===== config.mk =====
export PLATFORM = asap7
export DESIGN_NAME = instr_mem_loader_flat
export DESIGN_NICKNAME = d
export VERILOG_FILES = /design/src/rtl/instr_mem_loader_if.sv /design/src/rtl/instr_mem_loader.sv /design/src/flat_wrapper.sv
export SDC_FILE = /design/constraint.sdc
export NUM_CORES = 1
export LEC_CHECK = 0
export BUFFER_PORTS_ARGS = -buffer_cell BUFx4_ASAP7_75t_R
export CORE_MARGIN = 2
export CORE_UTILIZATION = 40
export CORNER = TC
export CTS_CLUSTER_SIZE = 40
export DETAILED_ROUTE_END_ITERATION = 6
export SLEW_MARGIN = 20
export SYNTH_ARGS = -nofsm -noshare
export SYNTH_HDL_FRONTEND = slang
export SYNTH_SLANG_ARGS = --single-unit

===== constraint.sdc =====
# times in ps, capacitances in fF
create_clock -name i_clk -period 340 [get_ports i_clk]
set_input_delay 0 -clock i_clk [delete_from_list [all_inputs] [get_ports i_clk]]
set_output_delay 0 -clock i_clk [all_outputs]
set_load 10 [all_outputs]

===== src/rtl/instr_mem_loader_if.sv =====
// -----------------------------------------------------------------------------
// instr_mem_loader_if
//   Bundles the byte-stream input side and the instruction-memory write side
//   of the loader.
//   master : the environment. It drives i_start, i_rx_data and i_rx_valid and
//            observes the memory write and status outputs.
//   slave  : the loader itself.
//   Signals:
//     i_start       one-cycle pulse that starts a load session
//     i_rx_data     received byte
//     i_rx_valid    one-cycle strobe that qualifies i_rx_data
//     o_mem_wr_en   one-cycle instruction memory write strobe
//     o_mem_addr    word address for the write
//     o_mem_data    instruction word for the write
//     o_busy        a load session is in progress
//     o_done        HALT word written (sticky)
//     o_overflow    memory full without HALT (sticky)
//     o_word_count  words written this session, including HALT
// -----------------------------------------------------------------------------
interface instr_mem_loader_if #(
  parameter int NB_BYTE  = 8,
  parameter int NB_INSTR = 32,
  parameter int NB_ADDR  = 8
);
  logic                i_start;
  logic [NB_BYTE-1:0]  i_rx_data;
  logic                i_rx_valid;
  logic                o_mem_wr_en;
  logic [NB_ADDR-1:0]  o_mem_addr;
  logic [NB_INSTR-1:0] o_mem_data;
  logic                o_busy;
  logic                o_done;
  logic                o_overflow;
  logic [NB_ADDR:0]    o_word_count;

  modport master (
    output i_start, i_rx_data, i_rx_valid,
    input  o_mem_wr_en, o_mem_addr, o_mem_data,
    input  o_busy, o_done, o_overflow, o_word_count
  );

  modport slave (
    input  i_start, i_rx_data, i_rx_valid,
    output o_mem_wr_en, o_mem_addr, o_mem_data,
    output o_busy, o_done, o_overflow, o_word_count
  );
endinterface


===== src/rtl/instr_mem_loader.sv =====
// -----------------------------------------------------------------------------
// instr_mem_loader
//   Packs received bytes, four at a time and first byte as the MSB, into
//   instruction words. It writes each word to instruction memory at
//   consecutive word addresses starting from 0. A session ends in DONE after
//   the HALT word is written. If the last address is written without a HALT
//   word, the session ends in ERROR.
//   Ports:
//     i_clk    system clock, rising edge
//     i_reset  asynchronous reset, active-high
//     bus      instr_mem_loader_if.slave. It carries the byte stream, the
//              memory write and the status outputs. All outputs are
//              registered.
// -----------------------------------------------------------------------------
module instr_mem_loader #(
  parameter int                  NB_BYTE   = 8,
  parameter int                  NB_INSTR  = 4 * NB_BYTE,
  parameter int                  NB_ADDR   = 8,
  parameter logic [NB_INSTR-1:0] HALT_WORD = '1
) (
  input  logic                  i_clk,
  input  logic                  i_reset,
  instr_mem_loader_if.slave     bus
);

  typedef enum logic [2:0] {
    IDLE,
    RECV,
    WRITE,
    DONE,
    ERROR
  } state_t;

  localparam logic [NB_ADDR-1:0] LAST_ADDR = '1;

  state_t              state_q,     state_d;
  logic [NB_ADDR-1:0]  addr_ptr_q,  addr_ptr_d;
  logic [1:0]          byte_cnt_q,  byte_cnt_d;
  logic [NB_INSTR-1:0] shift_q,     shift_d;
  logic                wr_en_q,     wr_en_d;
  logic [NB_ADDR-1:0]  mem_addr_q,  mem_addr_d;
  logic [NB_INSTR-1:0] mem_data_q,  mem_data_d;
  logic                busy_q,      busy_d;
  logic                done_q,      done_d;
  logic                overflow_q,  overflow_d;
  logic [NB_ADDR:0]    word_cnt_q,  word_cnt_d;

  // The register holds every piece of state, so every output is a flop.
  // NOTE: sequential blocks use non-blocking (<=) assignments so that all
  // flops sample the pre-edge values of one another.
  always_ff @(posedge i_clk or posedge i_reset) begin
    if (i_reset) begin
      state_q    <= IDLE;
      addr_ptr_q <= '0;
      byte_cnt_q <= '0;
      shift_q    <= '0;
      wr_en_q    <= 1'b0;
      mem_addr_q <= '0;
      mem_data_q <= '0;
      busy_q     <= 1'b0;
      done_q     <= 1'b0;
      overflow_q <= 1'b0;
      word_cnt_q <= '0;
    end else begin
      state_q    <= state_d;
      addr_ptr_q <= addr_ptr_d;
      byte_cnt_q <= byte_cnt_d;
      shift_q    <= shift_d;
      wr_en_q    <= wr_en_d;
      mem_addr_q <= mem_addr_d;
      mem_data_q <= mem_data_d;
      busy_q     <= busy_d;
      done_q     <= done_d;
      overflow_q <= overflow_d;
      word_cnt_q <= word_cnt_d;
    end
  end

  always_comb begin
    // NOTE: every variable gets its hold value first, so no path through the
    // case below can leave one unassigned and infer a latch.
    state_d    = state_q;
    addr_ptr_d = addr_ptr_q;
    byte_cnt_d = byte_cnt_q;
    shift_d    = shift_q;
    mem_addr_d = mem_addr_q;
    mem_data_d = mem_data_q;
    done_d     = done_q;
    overflow_d = overflow_q;
    word_cnt_d = word_cnt_q;

    unique case (state_q)
      IDLE, DONE, ERROR: begin
        // Bytes are ignored here. Start wins over a byte in the same cycle.
        if (bus.i_start) begin
          addr_ptr_d = '0;
          byte_cnt_d = '0;
          shift_d    = '0;
          word_cnt_d = '0;
          done_d     = 1'b0;
          overflow_d = 1'b0;
          state_d    = RECV;
        end
      end

      RECV: begin
        if (bus.i_rx_valid) begin
          shift_d    = {shift_q[NB_INSTR-NB_BYTE-1:0], bus.i_rx_data};
          byte_cnt_d = byte_cnt_q + 2'd1;
          // On the fourth byte the write registers are loaded directly, so
          // the memory strobe appears one cycle after that byte.
          if (byte_cnt_q == 2'd3) begin
            mem_addr_d = addr_ptr_q;
            mem_data_d = shift_d;
            word_cnt_d = word_cnt_q + (NB_ADDR+1)'(1);
            state_d    = WRITE;
          end
        end
      end

      WRITE: begin
        // byte_cnt has wrapped to 0. A byte arriving now starts the next word.
        if (bus.i_rx_valid) begin
          shift_d    = {shift_q[NB_INSTR-NB_BYTE-1:0], bus.i_rx_data};
          byte_cnt_d = byte_cnt_q + 2'd1;
        end
        if (mem_data_q == HALT_WORD) begin
          done_d  = 1'b1;
          state_d = DONE;
        end else if (addr_ptr_q == LAST_ADDR) begin
          // The pointer never wraps. A full memory ends the session here.
          overflow_d = 1'b1;
          state_d    = ERROR;
        end else begin
          addr_ptr_d = addr_ptr_q + NB_ADDR'(1);
          state_d    = RECV;
        end
      end

      default: state_d = IDLE;
    endcase

    // Strobe and busy follow the next state, so they line up with it once
    // registered.
    wr_en_d = (state_d == WRITE);
    busy_d  = (state_d == RECV) || (state_d == WRITE);
  end

  assign bus.o_mem_wr_en  = wr_en_q;
  assign bus.o_mem_addr   = mem_addr_q;
  assign bus.o_mem_data   = mem_data_q;
  assign bus.o_busy       = busy_q;
  assign bus.o_done       = done_q;
  assign bus.o_overflow   = overflow_q;
  assign bus.o_word_count = word_cnt_q;

endmodule

===== src/flat_wrapper.sv =====
// flat-port wrapper written by rule: the top's interface ports become plain ports
module instr_mem_loader_flat 
#(
  parameter int                  NB_BYTE   = 8,
  parameter int                  NB_INSTR  = 4 * NB_BYTE,
  parameter int                  NB_ADDR   = 8,
  parameter logic [NB_INSTR-1:0] HALT_WORD = '1
)
  (i_clk, i_reset, bus_i_start, bus_i_rx_data, bus_i_rx_valid, bus_o_mem_wr_en, bus_o_mem_addr, bus_o_mem_data, bus_o_busy, bus_o_done, bus_o_overflow, bus_o_word_count);
  instr_mem_loader_if #(.NB_BYTE(NB_BYTE), .NB_INSTR(NB_INSTR), .NB_ADDR(NB_ADDR)) bus_i ();
  input  logic i_clk;
  input  logic i_reset;
  input wire logic [$bits(bus_i.i_start)-1:0] bus_i_start;
  input wire logic [$bits(bus_i.i_rx_data)-1:0] bus_i_rx_data;
  input wire logic [$bits(bus_i.i_rx_valid)-1:0] bus_i_rx_valid;
  output wire logic [$bits(bus_i.o_mem_wr_en)-1:0] bus_o_mem_wr_en;
  output wire logic [$bits(bus_i.o_mem_addr)-1:0] bus_o_mem_addr;
  output wire logic [$bits(bus_i.o_mem_data)-1:0] bus_o_mem_data;
  output wire logic [$bits(bus_i.o_busy)-1:0] bus_o_busy;
  output wire logic [$bits(bus_i.o_done)-1:0] bus_o_done;
  output wire logic [$bits(bus_i.o_overflow)-1:0] bus_o_overflow;
  output wire logic [$bits(bus_i.o_word_count)-1:0] bus_o_word_count;
  assign bus_i.i_start = bus_i_start;
  assign bus_i.i_rx_data = bus_i_rx_data;
  assign bus_i.i_rx_valid = bus_i_rx_valid;
  assign bus_o_mem_wr_en = bus_i.o_mem_wr_en;
  assign bus_o_mem_addr = bus_i.o_mem_addr;
  assign bus_o_mem_data = bus_i.o_mem_data;
  assign bus_o_busy = bus_i.o_busy;
  assign bus_o_done = bus_i.o_done;
  assign bus_o_overflow = bus_i.o_overflow;
  assign bus_o_word_count = bus_i.o_word_count;
  instr_mem_loader #(.NB_BYTE(NB_BYTE), .NB_INSTR(NB_INSTR), .NB_ADDR(NB_ADDR), .HALT_WORD(HALT_WORD)) u_core (.i_clk(i_clk), .i_reset(i_reset), .bus(bus_i));
endmodule

==> flow_summary_export.csv, run 1 <==
group,metric,value,unit
route,post-route-drc-count,0,
logic_synthesis,syn_avg_cell_area,0.153,µm²
placed_design,port_buf_inserts,64,
logic_synthesis,synth_warnings,1,
power,power.leakage,53.8,nW
finish,post_route_cells_drive_above_1_share,34.0,%
logic_synthesis,ys_seq_elements,90,
route,drt.antenna.violating_nets,0,
setup_path,critical_path_class,"reg2reg",
setup_path,worst_path_max_delay_cell,"DFFASRHQNx1_ASAP7_75t_R",
global_route,grt_first_pass_wirelength,1.96,mm
clock_tree,clk-insertion-delay-late,66,ps
floorplan,floorplan.initialDensity,40.9,%
timing,slew_viol_final,0,
route,detail_route.first_pass.iterations,2,
clock_tree,clk_root_buffer_cell,"BUFx4_ASAP7_75t_R",
floorplan,die-area,267,µm²
logic_synthesis,area_of_the_mapped_netlist,60.9,µm²
timing,min_period_over_period,91.8,%
timing,timing.fmax,3200,MHz
setup_path,cp_data_arrival_time,364,ps
finish,multi_input_comb_area,21.6,µm²
clock_tree,cts_tree,"built",
finish,most-common-layout-cells,"DFFASRHQNx1_ASAP7_75t_R, TIEHIx1_ASAP7_75t_R, INVx1_ASAP7_75t_R",
placed_design,dp_hpwl,899,µm
finish,ff_latch_area,34.1,µm²
placed_design,routabilityCongestion,0.532,
timing,finalSetupTns,0,ps
timing,worst_clock_skew,5.11,ps
global_route,first_global_vias,3856,
finish,n_antenna_cell,0,
floorplan,chipHeight,16.3,µm
timing,unrepaired_setup_endpoints_after_global_routing,"no",
finish,finalInstanceArea,77.5,µm²
logic_synthesis,netlist-cell-type-count,29,
floorplan,die_w,16.3,µm
route,drt_iter0_markers,99,
setup_path,endpoint_kind,"register",
logic_synthesis,asyncSetResetFlopFracSynth,100,%
global_route,globalRoute.totalOverflow,0,
min_path,hold_class,"in2async",
logic_synthesis,most_used_dff_post_synth,"DFFASRHQNx1_ASAP7_75t_R",
global_route,grt_max_degree,55,
timing,tightestPinTransition,178,ps
route,wl,1.22,mm
clock_tree,cts_sinks,90,
power,p_per_area,20700,mW/mm²
placed_design,placed_cell_area,73.9,µm²
finish,final_util,52.0,%
global_route,grt.total_usage,5.70,%
route,m2_length,500,µm
timing,max-slew-margin-rel,44.4,%
route,routed-wl-m3,575,µm
finish,final_net_count,599,
route,vias_per_cell,6.11,
floorplan,floorplan.io_pins,65,
run,drv_cap,0,
finish,filler_cells,815,
clock_tree,cts_buffers,9,
floorplan,placeableCoreArea,149,µm²
timing,timing.final.hold_violations,0,
clock_tree,ctsHtreeMaxLevel,3,
power,vdd.ir_drop.worst,3.94,mV
route,vias_after_detailed_routing,4162,
logic_synthesis,share_of_the_yosys_chip_area_belonging_to_registers,56.0,%
setup_path,path_cells,"BUFx3, NOR2x1, AO21x1, OR4x1, OR5x1, XNOR2x1, AND2x4",
route,post_drt_wl_per_cell,1.78,µm
route,m4_length,92,µm
setup_path,top_delay_family_on_crit_path,"simple AND/OR/NAND/NOR gates",
setup_path,buf_inv_on_cp,1,
finish,flow.area_growth_from_synthesis,27.2,%
setup_path,startpoint_type,"register",
clock_tree,postCtsResizedCells,0,
timing,timing.final.setup_violations,0,
clock_tree,clkTransAtPathRegs,27,ps
setup_path,cp_data_required_time,392,ps
clock_tree,post-cts-setup-buffers,0,
setup_path,critical_path_peak_fanout,8,
clock_tree,clock_path_buffers,2,
setup_path,crit_path_max_incr_delay,70,ps
logic_synthesis,syn-instance-count,397,
timing,timing.final.crit_period,312,ps
outcome,status,"finished, final reports clean",
floorplan,rows,45,
==> worst paths after layout <==
path,from,to,slack [ps],cells past startpoint
hold / removal,i_reset,u_core.addr_ptr_q[1],2,4
setup / recovery,u_core.state_q[0],u_core.bus.o_word_count[8],28,7
min in group i_clk,bus_i_start,u_core.state_q[2],4,5
setup reg to reg,u_core.state_q[0],u_core.bus.o_word_count[8],28,7
hold reg to reg,u_core.bus.o_overflow,u_core.bus.o_overflow,57,1
max in group asynchronous,i_reset,u_core.addr_ptr_q[2],235,5
==> cell usage after synthesis, types with 7 or more instances <==
| library cell | n | share of area, % |
|---|---|---|
| AND2x2_ASAP7_75t_R | 11 | 1.6 |
| AND3x1_ASAP7_75t_R | 7 | 1.0 |
| AO21x1_ASAP7_75t_R | 11 | 1.6 |
| AO22x1_ASAP7_75t_R | 11 | 2.4 |
| BUFx2_ASAP7_75t_R | 8 | 0.96 |
| DFFASRHQNx1_ASAP7_75t_R | 90 | 56 |
| INVx1_ASAP7_75t_R | 78 | 5.6 |
| NAND2x1_ASAP7_75t_R | 36 | 5.2 |
| NOR2x1_ASAP7_75t_R | 12 | 1.7 |
| OA21x2_ASAP7_75t_R | 44 | 7.4 |
| OAI22x1_ASAP7_75t_R | 17 | 4.1 |
| OR2x2_ASAP7_75t_R | 12 | 1.7 |
| OR3x1_ASAP7_75t_R | 13 | 1.9 |
| OR4x1_ASAP7_75t_R | 8 | 1.3 |
| OR5x1_ASAP7_75t_R | 7 | 1.3 |
==> per-stage QoR <==
step	instances	setup WS [ps]	hold slack, ps	power [mW]
finish	681	27.9	2.25	1.61
global route	681	18.9	1.23	1.66
CTS	681	26.9	0.741	1.62
detailed placement	638	30.1	34.9	1.43
global placement	638	34.0	34.6	1.42
floorplan	486	36.0	8.75	1.23
==> worst reg2reg max path, stage by stage (launching register included) <==
cell and delay [ps]:
DFFASRHQNx1_ASAP7_75t_R 70, BUFx3_ASAP7_75t_R 30, NOR2x1_ASAP7_75t_R 12, AO21x1_ASAP7_75t_R 26, OR4x1_ASAP7_75t_R 62, OR5x1_ASAP7_75t_R 63
XNOR2x1_ASAP7_75t_R 17, AND2x4_ASAP7_75t_R 21
==> cell families after synthesis <==
family                 synth area share, %
AND/OR/NAND/NOR                       16.9
buffers and inverters                 8.38
AO/OA/AOI/OAI                         17.5
flip-flops                            56.0
XOR/XNOR                              1.10
other                               0.0718
==> sequential cells by signal (all words and copies together), names as in the netlist, 2 cells and up <==
register / count
u_core.addr_ptr_q: 8
u_core.bus.o_mem_addr: 8
u_core.bus.o_mem_data: 32
u_core.bus.o_word_count: 9
u_core.byte_cnt_q: 2
u_core.shift_q: 24
u_core.state_q: 3
==> per-layer routing <==
layer / part of all wire [%] / vias to the layer above / global-route usage, %
M2: 41 / 2315 / 13.3
M6: 0 / 0 / 0
M4: 7.6 / 49 / 1.67
M7: 0 / - / 0
M1: - / 1584 / -
M3: 47 / 214 / 10.9
M5: 3.9 / 0 / 2.08
==> power breakdown <==
group	internal (mW)	switching (mW)	leakage, nW
combinational	0.330	0.533	36.8
sequential	0.469	0.0957	15.1
clock	0.0662	0.111	1.90
total	0.865	0.740	53.8
==> layout make-up <==
cell class	instances	area share [%]
Clock buffer	10	1.41
Clock inverter	5	0.621
Inverter	78	4.46
Multi-Input combinational cell	210	27.9
Sequential cell	90	44.0
Tap cell	90	3.39
Tie cell	90	5.08
Timing Repair Buffer	108	13.1
==> what timing repair did <==
item                                    CTS  global route
hold buffers                             28             0
endpoints found under the hold margin    76             0
endpoints found under the setup margin    0             0
Note: power is estimated with default switching activity, not from simulation.
==> inputs of run 2 (changes only) <==
--- a/config.mk
+++ b/config.mk
@@ -9,8 +9,10 @@
 export CORE_MARGIN = 2
 export CORE_UTILIZATION = 40
 export CORNER = TC
+export CTS_CLUSTER_DIAMETER = 25
 export CTS_CLUSTER_SIZE = 40
 export DETAILED_ROUTE_END_ITERATION = 6
+export RECOVER_POWER = 100
 export SLEW_MARGIN = 20
 export SYNTH_ARGS = -nofsm -noshare
 export SYNTH_HDL_FRONTEND = slang
==> run 2 against run 1 <==
Net effect:
- the run now ends with capacitance limit, slew limit unresolved
- die area is the same
- clock power about the same
- clock-buffer cell count unchanged
- final cell count is the same
- power shrank 3.5%
- non-clock buffer count unchanged
- largest power group unchanged
==> flow_summary_export.csv, run 2 (synthesis gave the netlist of run 1 again) <==
group,metric,value,unit
floorplan,rows,45,
timing,timing.final.crit_period,312,ps
setup_path,startpoint_type,"register",
power,power.leakage,50.0,nW
global_route,grt.total_usage,5.70,%
timing,tightestPinTransition,460,ps
min_path,hold_start,"bus_i_start",
global_route,globalRoute.totalOverflow,0,
finish,most-common-layout-cells,"DFFASRHQNx1_ASAP7_75t_R, TIEHIx1_ASAP7_75t_R, BUFx2_ASAP7_75t_R",
clock_tree,cts_buffers,9,
floorplan,placeableCoreArea,149,µm²
power,power.share.sequential,36.5,%
route,post-route-drc-count,0,
clock_tree,cts_tree,"built",
setup_path,critical_path_peak_fanout,8,
finish,final_util,50.8,%
min_path,timing.hold.worst_endpoint,"u_core.state_q[2]",
power,power.share.combinational,52.1,%
global_route,grt_max_degree,55,
power,intPower,810,µW
clock_tree,postCtsResizedCells,0,
finish,n_antenna_cell,0,
route,drt_iter0_markers,99,
timing,min_period_over_period,91.8,%
route,detail_route.first_pass.iterations,2,
finish,flow.area_growth_from_synthesis,24.3,%
timing,timing.final.hold_violations,0,
clock_tree,cts_sinks,90,
clock_tree,clock_path_buffers,2,
placed_design,dp_hpwl,899,µm
timing,worst_clock_skew,5.18,ps
route,drt.antenna.violating_nets,0,
timing,unrepaired_setup_endpoints_after_global_routing,"no",
floorplan,die-area,267,µm²
placed_design,routabilityCongestion,0.532,
clock_tree,post-cts-setup-buffers,0,
setup_path,crit_path_max_incr_delay,70,ps
setup_path,cp_data_arrival_time,364,ps
route,wl,1.22,mm
route,m2_length,502,µm
min_path,hold_class,"in2reg",
timing,max-slew-margin-rel,-43.8,%
setup_path,endpoint_kind,"register",
floorplan,die_w,16.3,µm
route,vias_per_cell,6.12,
floorplan,floorplan.initialDensity,40.9,%
route,post_drt_wl_per_cell,1.79,µm
route,top_layer_used,"M5",
finish,final_net_count,599,
route,routed-wl-m3,572,µm
outcome,failing_checks,"capacitance limit, slew limit",
finish,largest_register_ff_count,32,
setup_path,r2r-start,"u_core.state_q[0]",
setup_path,critical_path.reg2reg.endpoint,"u_core.bus.o_word_count[8]",
global_route,first_global_vias,3856,
placed_design,placed_cells,638,
power,p_per_area,20500,mW/mm²
timing,finalSetupTns,0,ps
route,vias_after_detailed_routing,4168,
power,switching_share,47.7,%
clock_tree,clk-insertion-delay-late,66,ps
timing,whs,3.78,ps
timing,slew_viol_final,55,
setup_path,r2r_setup_slack,28,ps
timing,timing.final.ws_setup,27.8,ps
setup_path,cp_data_required_time,392,ps
power,power.clock.fraction,11.4,%
setup_path,critical_path_class,"reg2reg",
timing,timing.fmax,3200,MHz
power,netSwitchingPower,739,µW
timing,timing.final.setup_violations,0,
clock_tree,clk_root_buffer_cell,"BUFx4_ASAP7_75t_R",
global_route,grt_first_pass_wirelength,1.96,mm
finish,post_layout_nonfiller_instances,681,
setup_path,path_cells,"BUFx3, NOR2x1, AO21x1, OR4x1, OR5x1, XNOR2x1, AND2x4",
placed_design,dp_slack,30.1,ps
clock_tree,clkTransAtPathRegs,27,ps
clock_tree,hold_fix_buffers_at_cts,28,
setup_path,timing.reg2reg.worst_path_depth,7,
floorplan,floorplan.io_pins,65,
finish,post_route_cells_drive_above_1_share,33.7,%
route,m4_length,94,µm
clock_tree,ctsHtreeMaxLevel,3,
outcome,status,"finished with violations",
floorplan,chipHeight,16.3,µm
setup_path,worst_path_max_delay_cell,"DFFASRHQNx1_ASAP7_75t_R",
power,vdd.ir_drop.worst,3.75,mV
placed_design,port_buf_inserts,64,
run,drv_cap,1,
min_path,holdPathStages,5,
run 2: cell count changes in the layout (fill, tap and decap cells not counted):
cell / change
BUFx4_ASAP7_75t_R: -53
BUFx6f_ASAP7_75t_R: -2
INVx1_ASAP7_75t_R: +2
BUFx2_ASAP7_75t_R: +59
BUFx3_ASAP7_75t_R: -4
INVx3_ASAP7_75t_R: -1
INVx2_ASAP7_75t_R: -1
run 2: critical path: cells and delay by family (launching register included):
family,cells,cell delay [ps]
xor+xnor,1,17
buf+inv,1,30
simple gates,4,156
compound gates,1,25
flops,1,70
run 2: metal layers:
layer	vias up	global-route usage, %
M7	-	0
M6	0	0
M5	0	2.08
M4	49	1.67
M3	220	10.9
M2	2315	13.3
M1	1584	-
run 2: final cells by class:
class | count | area, µm²
sequential | 90 | 34.1
fill | 848 | 73.2
timing repair buffer | 108 | 8.40
tap | 90 | 2.62
clock buffer | 10 | 1.09
clock inverter | 5 | 0.481
multi-input combinational | 210 | 21.6
inverter | 78 | 3.41
tie | 90 | 3.94
run 2: stage by stage:
step           instance area (µm²)  power [mW]
3_3_place_gp                  73.9        1.42
6_report                      75.7        1.55
2_1_floorplan                 64.8        1.23
5_1_grt                       75.7        1.61
3_5_place_dp                  73.9        1.43
4_1_cts                       77.5        1.62
run 2: power by group through the flow:
stage	sequential, mW	clock [mW]	combinational [mW]
floorplan	0.563	0	0.663
global placement	0.573	0	0.848
detailed placement	0.574	0	0.853
finish	0.565	0.177	0.807
global route	0.574	0.189	0.843
CTS	0.565	0.180	0.873
run 2: worst max-delay path by stage:
| stage | from | endpoint | slack (ps) | cells past startpoint |
|---|---|---|---|---|
| after floorplan | u_core.byte_cnt_q[0] | u_core.bus.o_word_count[8] | 36 | 7 |
| after global placement | u_core.state_q[1] | u_core.bus.o_word_count[8] | 34 | 6 |
| after detailed placement | u_core.state_q[0] | u_core.bus.o_word_count[8] | 30 | 7 |
| after CTS | u_core.state_q[1] | u_core.bus.o_word_count[8] | 27 | 6 |
| after global routing | u_core.state_q[1] | u_core.bus.o_mem_data[20] | 18 | 6 |
| final | u_core.state_q[0] | u_core.bus.o_word_count[8] | 28 | 7 |
==> inputs of run 3 (changes only) <==
--- a/config.mk
+++ b/config.mk
@@ -6,6 +6,7 @@
 export NUM_CORES = 1
 export LEC_CHECK = 0
 export BUFFER_PORTS_ARGS = -buffer_cell BUFx4_ASAP7_75t_R
+export CORE_ASPECT_RATIO = 1.75
 export CORE_MARGIN = 2
 export CORE_UTILIZATION = 40
 export CORNER = TC
==> run 3 against run 2 <==
Net effect:
- the flow still finishes with violations (capacitance limit, slew limit)
- non-clock buffer count grew 3
- die area grew 1.4%
- combinational power grew 0.5%
- clock-buffer cell count is the same
- register-to-register slack lost 16 ps
- sequential power grew 1%
- largest power group unchanged
- global-route usage grew 0.25 points
- critical endpoint is now u_core.bus.o_mem_data[3]
- critical path depth shrank 1
==> flow_summary_export.csv, run 3 (synthesis gave the netlist of run 1 again) <==
group,metric,value,unit
outcome,status,"finished with violations",
outcome,failing_checks,"capacitance limit, slew limit",
setup_path,endpoint_kind,"register",
power,p_per_area,20300,mW/mm²
route,wl,1.32,mm
placed_design,port_buf_inserts,64,
finish,filler_cells,866,
placed_design,routabilityCongestion,0.546,
global_route,grt_first_pass_wirelength,2.12,mm
finish,final_net_count,602,
timing,unrepaired_setup_endpoints_after_global_routing,"no",
global_route,grt.total_usage,5.95,%
setup_path,cp_data_arrival_time,377,ps
global_route,globalRoute.totalOverflow,0,
clock_tree,cts_buffers,9,
timing,timing.final.setup_violations,0,
floorplan,die-area,271,µm²
route,post-route-drc-count,0,
placed_design,dp_hpwl,1.01,mm
clock_tree,ctsHtreeMaxLevel,3,
route,drt.antenna.violating_nets,0,
route,vias_per_cell,5.81,
route,detail_route.first_pass.iterations,3,
global_route,first_global_vias,4144,
setup_path,cp_data_required_time,389,ps
route,m4_length,69,µm
global_route,grt_max_degree,54,
timing,timing.final.ws_setup,11.8,ps
finish,flow.area_growth_from_synthesis,26.9,%
timing,min_period_over_period,96.5,%
clock_tree,cts_tree,"built",
clock_tree,cts_sinks,90,
timing,timing.final.crit_period,328,ps
placed_design,placed_cell_area,74.9,µm²
run,drv_cap,1,
finish,n_antenna_cell,0,
clock_tree,clk_root_buffer_cell,"BUFx4_ASAP7_75t_R",
timing,timing.final.hold_violations,0,
power,vdd.ir_drop.worst,5.36,mV
route,routed-wl-m3,750,µm
floorplan,rows,59,
route,vias_after_detailed_routing,4145,
clock_tree,clkTransAtPathRegs,27,ps
floorplan,floorplan.io_pins,65,
placed_design,dp_slack,13.1,ps
clock_tree,clock_path_buffers,2,
finish,multi_input_comb_area,21.6,µm²
timing,worst_clock_skew,5.51,ps
route,post_drt_wl_per_cell,1.84,µm
route,drt_iter0_markers,134,
timing,max-slew-margin-rel,-50.3,%
power,power.leakage,51.3,nW
timing,finalSetupTns,0,ps
setup_path,startpoint_type,"register",
clock_tree,clk-insertion-delay-late,66,ps
finish,most-common-layout-cells,"DFFASRHQNx1_ASAP7_75t_R, TIEHIx1_ASAP7_75t_R, BUFx2_ASAP7_75t_R",
floorplan,chipHeight,20.3,µm
floorplan,die_w,13.3,µm
timing,whs,9.00,ps
route,m2_length,447,µm
finish,ff_latch_area,34.1,µm²
timing,tightestPinTransition,481,ps
setup_path,critical_path_peak_fanout,22,
floorplan,placeableCoreArea,147,µm²
setup_path,critical_path_class,"reg2reg",
timing,slew_viol_final,54,
finish,post_route_cells_drive_above_1_share,34.1,%
finish,finalInstanceArea,77.3,µm²
timing,timing.fmax,3050,MHz
finish,largest_register_ff_count,32,
floorplan,floorplan.initialDensity,41.4,%
min_path,hold_class,"in2reg",
[run 3: per-stage QoR]
stage	power, mW	utilization [%]	instances
5_1_grt	1.62	52.5	713
6_report	1.57	52.5	713
3_5_place_dp	1.44	50.9	667
4_1_cts	1.64	53.7	712
3_3_place_gp	1.43	50.9	667
2_1_floorplan	1.23	-	486
[run 3: path summary, 6_finish.rpt]
kind | cells past startpoint | slack, ps | start | endpoint
min reg2reg | 1 | 56 | u_core.bus.o_overflow | u_core.bus.o_overflow
min | 4 | 9 | bus_i_rx_valid | u_core.byte_cnt_q[0]
max | 6 | 12 | u_core.byte_cnt_q[0] | u_core.bus.o_mem_data[3]
max reg2reg | 6 | 12 | u_core.byte_cnt_q[0] | u_core.bus.o_mem_data[3]
max in group asynchronous | 5 | 82 | i_reset | u_core.state_q[1]
min in group asynchronous | 4 | 87 | i_reset | u_core.bus.o_busy
[run 3: critical path, cell delays in order, from the launching register on]
cell	delay [ps]
DFFASRHQNx1_ASAP7_75t_R	78
OR2x2_ASAP7_75t_R	34
OR3x1_ASAP7_75t_R	32
OR3x1_ASAP7_75t_R	34
INVx1_ASAP7_75t_R	56
BUFx6f_ASAP7_75t_R	47
OA21x2_ASAP7_75t_R	28
[run 3: what timing repair did]
action,4_1_cts,5_1_grt
gates resized for setup,0,0
endpoints found under the setup margin,0,1
setup buffers,0,1
hold endpoints to repair,73,0
hold buffers,29,0
[run 3: area by class of cell]
cell class / count / share of cell area [%]
clock buffer: 10 / 1.45
inverter: 78 / 4.42
tap: 118 / 4.45
multi-input combinational: 210 / 28.0
tie: 90 / 5.09
timing repair buffer: 111 / 11.4
clock inverter: 6 / 1.02
sequential: 90 / 44.2
[run 3: report_power, final]
part,switching (mW),internal [mW]
Clock,0.116,0.0707
Sequential,0.102,0.469
Combinational,0.534,0.277
Total,0.752,0.817
[run 3: per-layer routing]
metal / vias to the layer above / track usage (%) / part of all wire (%)
M7: - / 0 / 0
M2: 2343 / 11.6 / 34
M5: 0 / 1.68 / 3.6
M4: 48 / 1.73 / 5.2
M1: 1590 / - / -
M6: 0 / 0 / 0
M3: 164 / 13.7 / 57
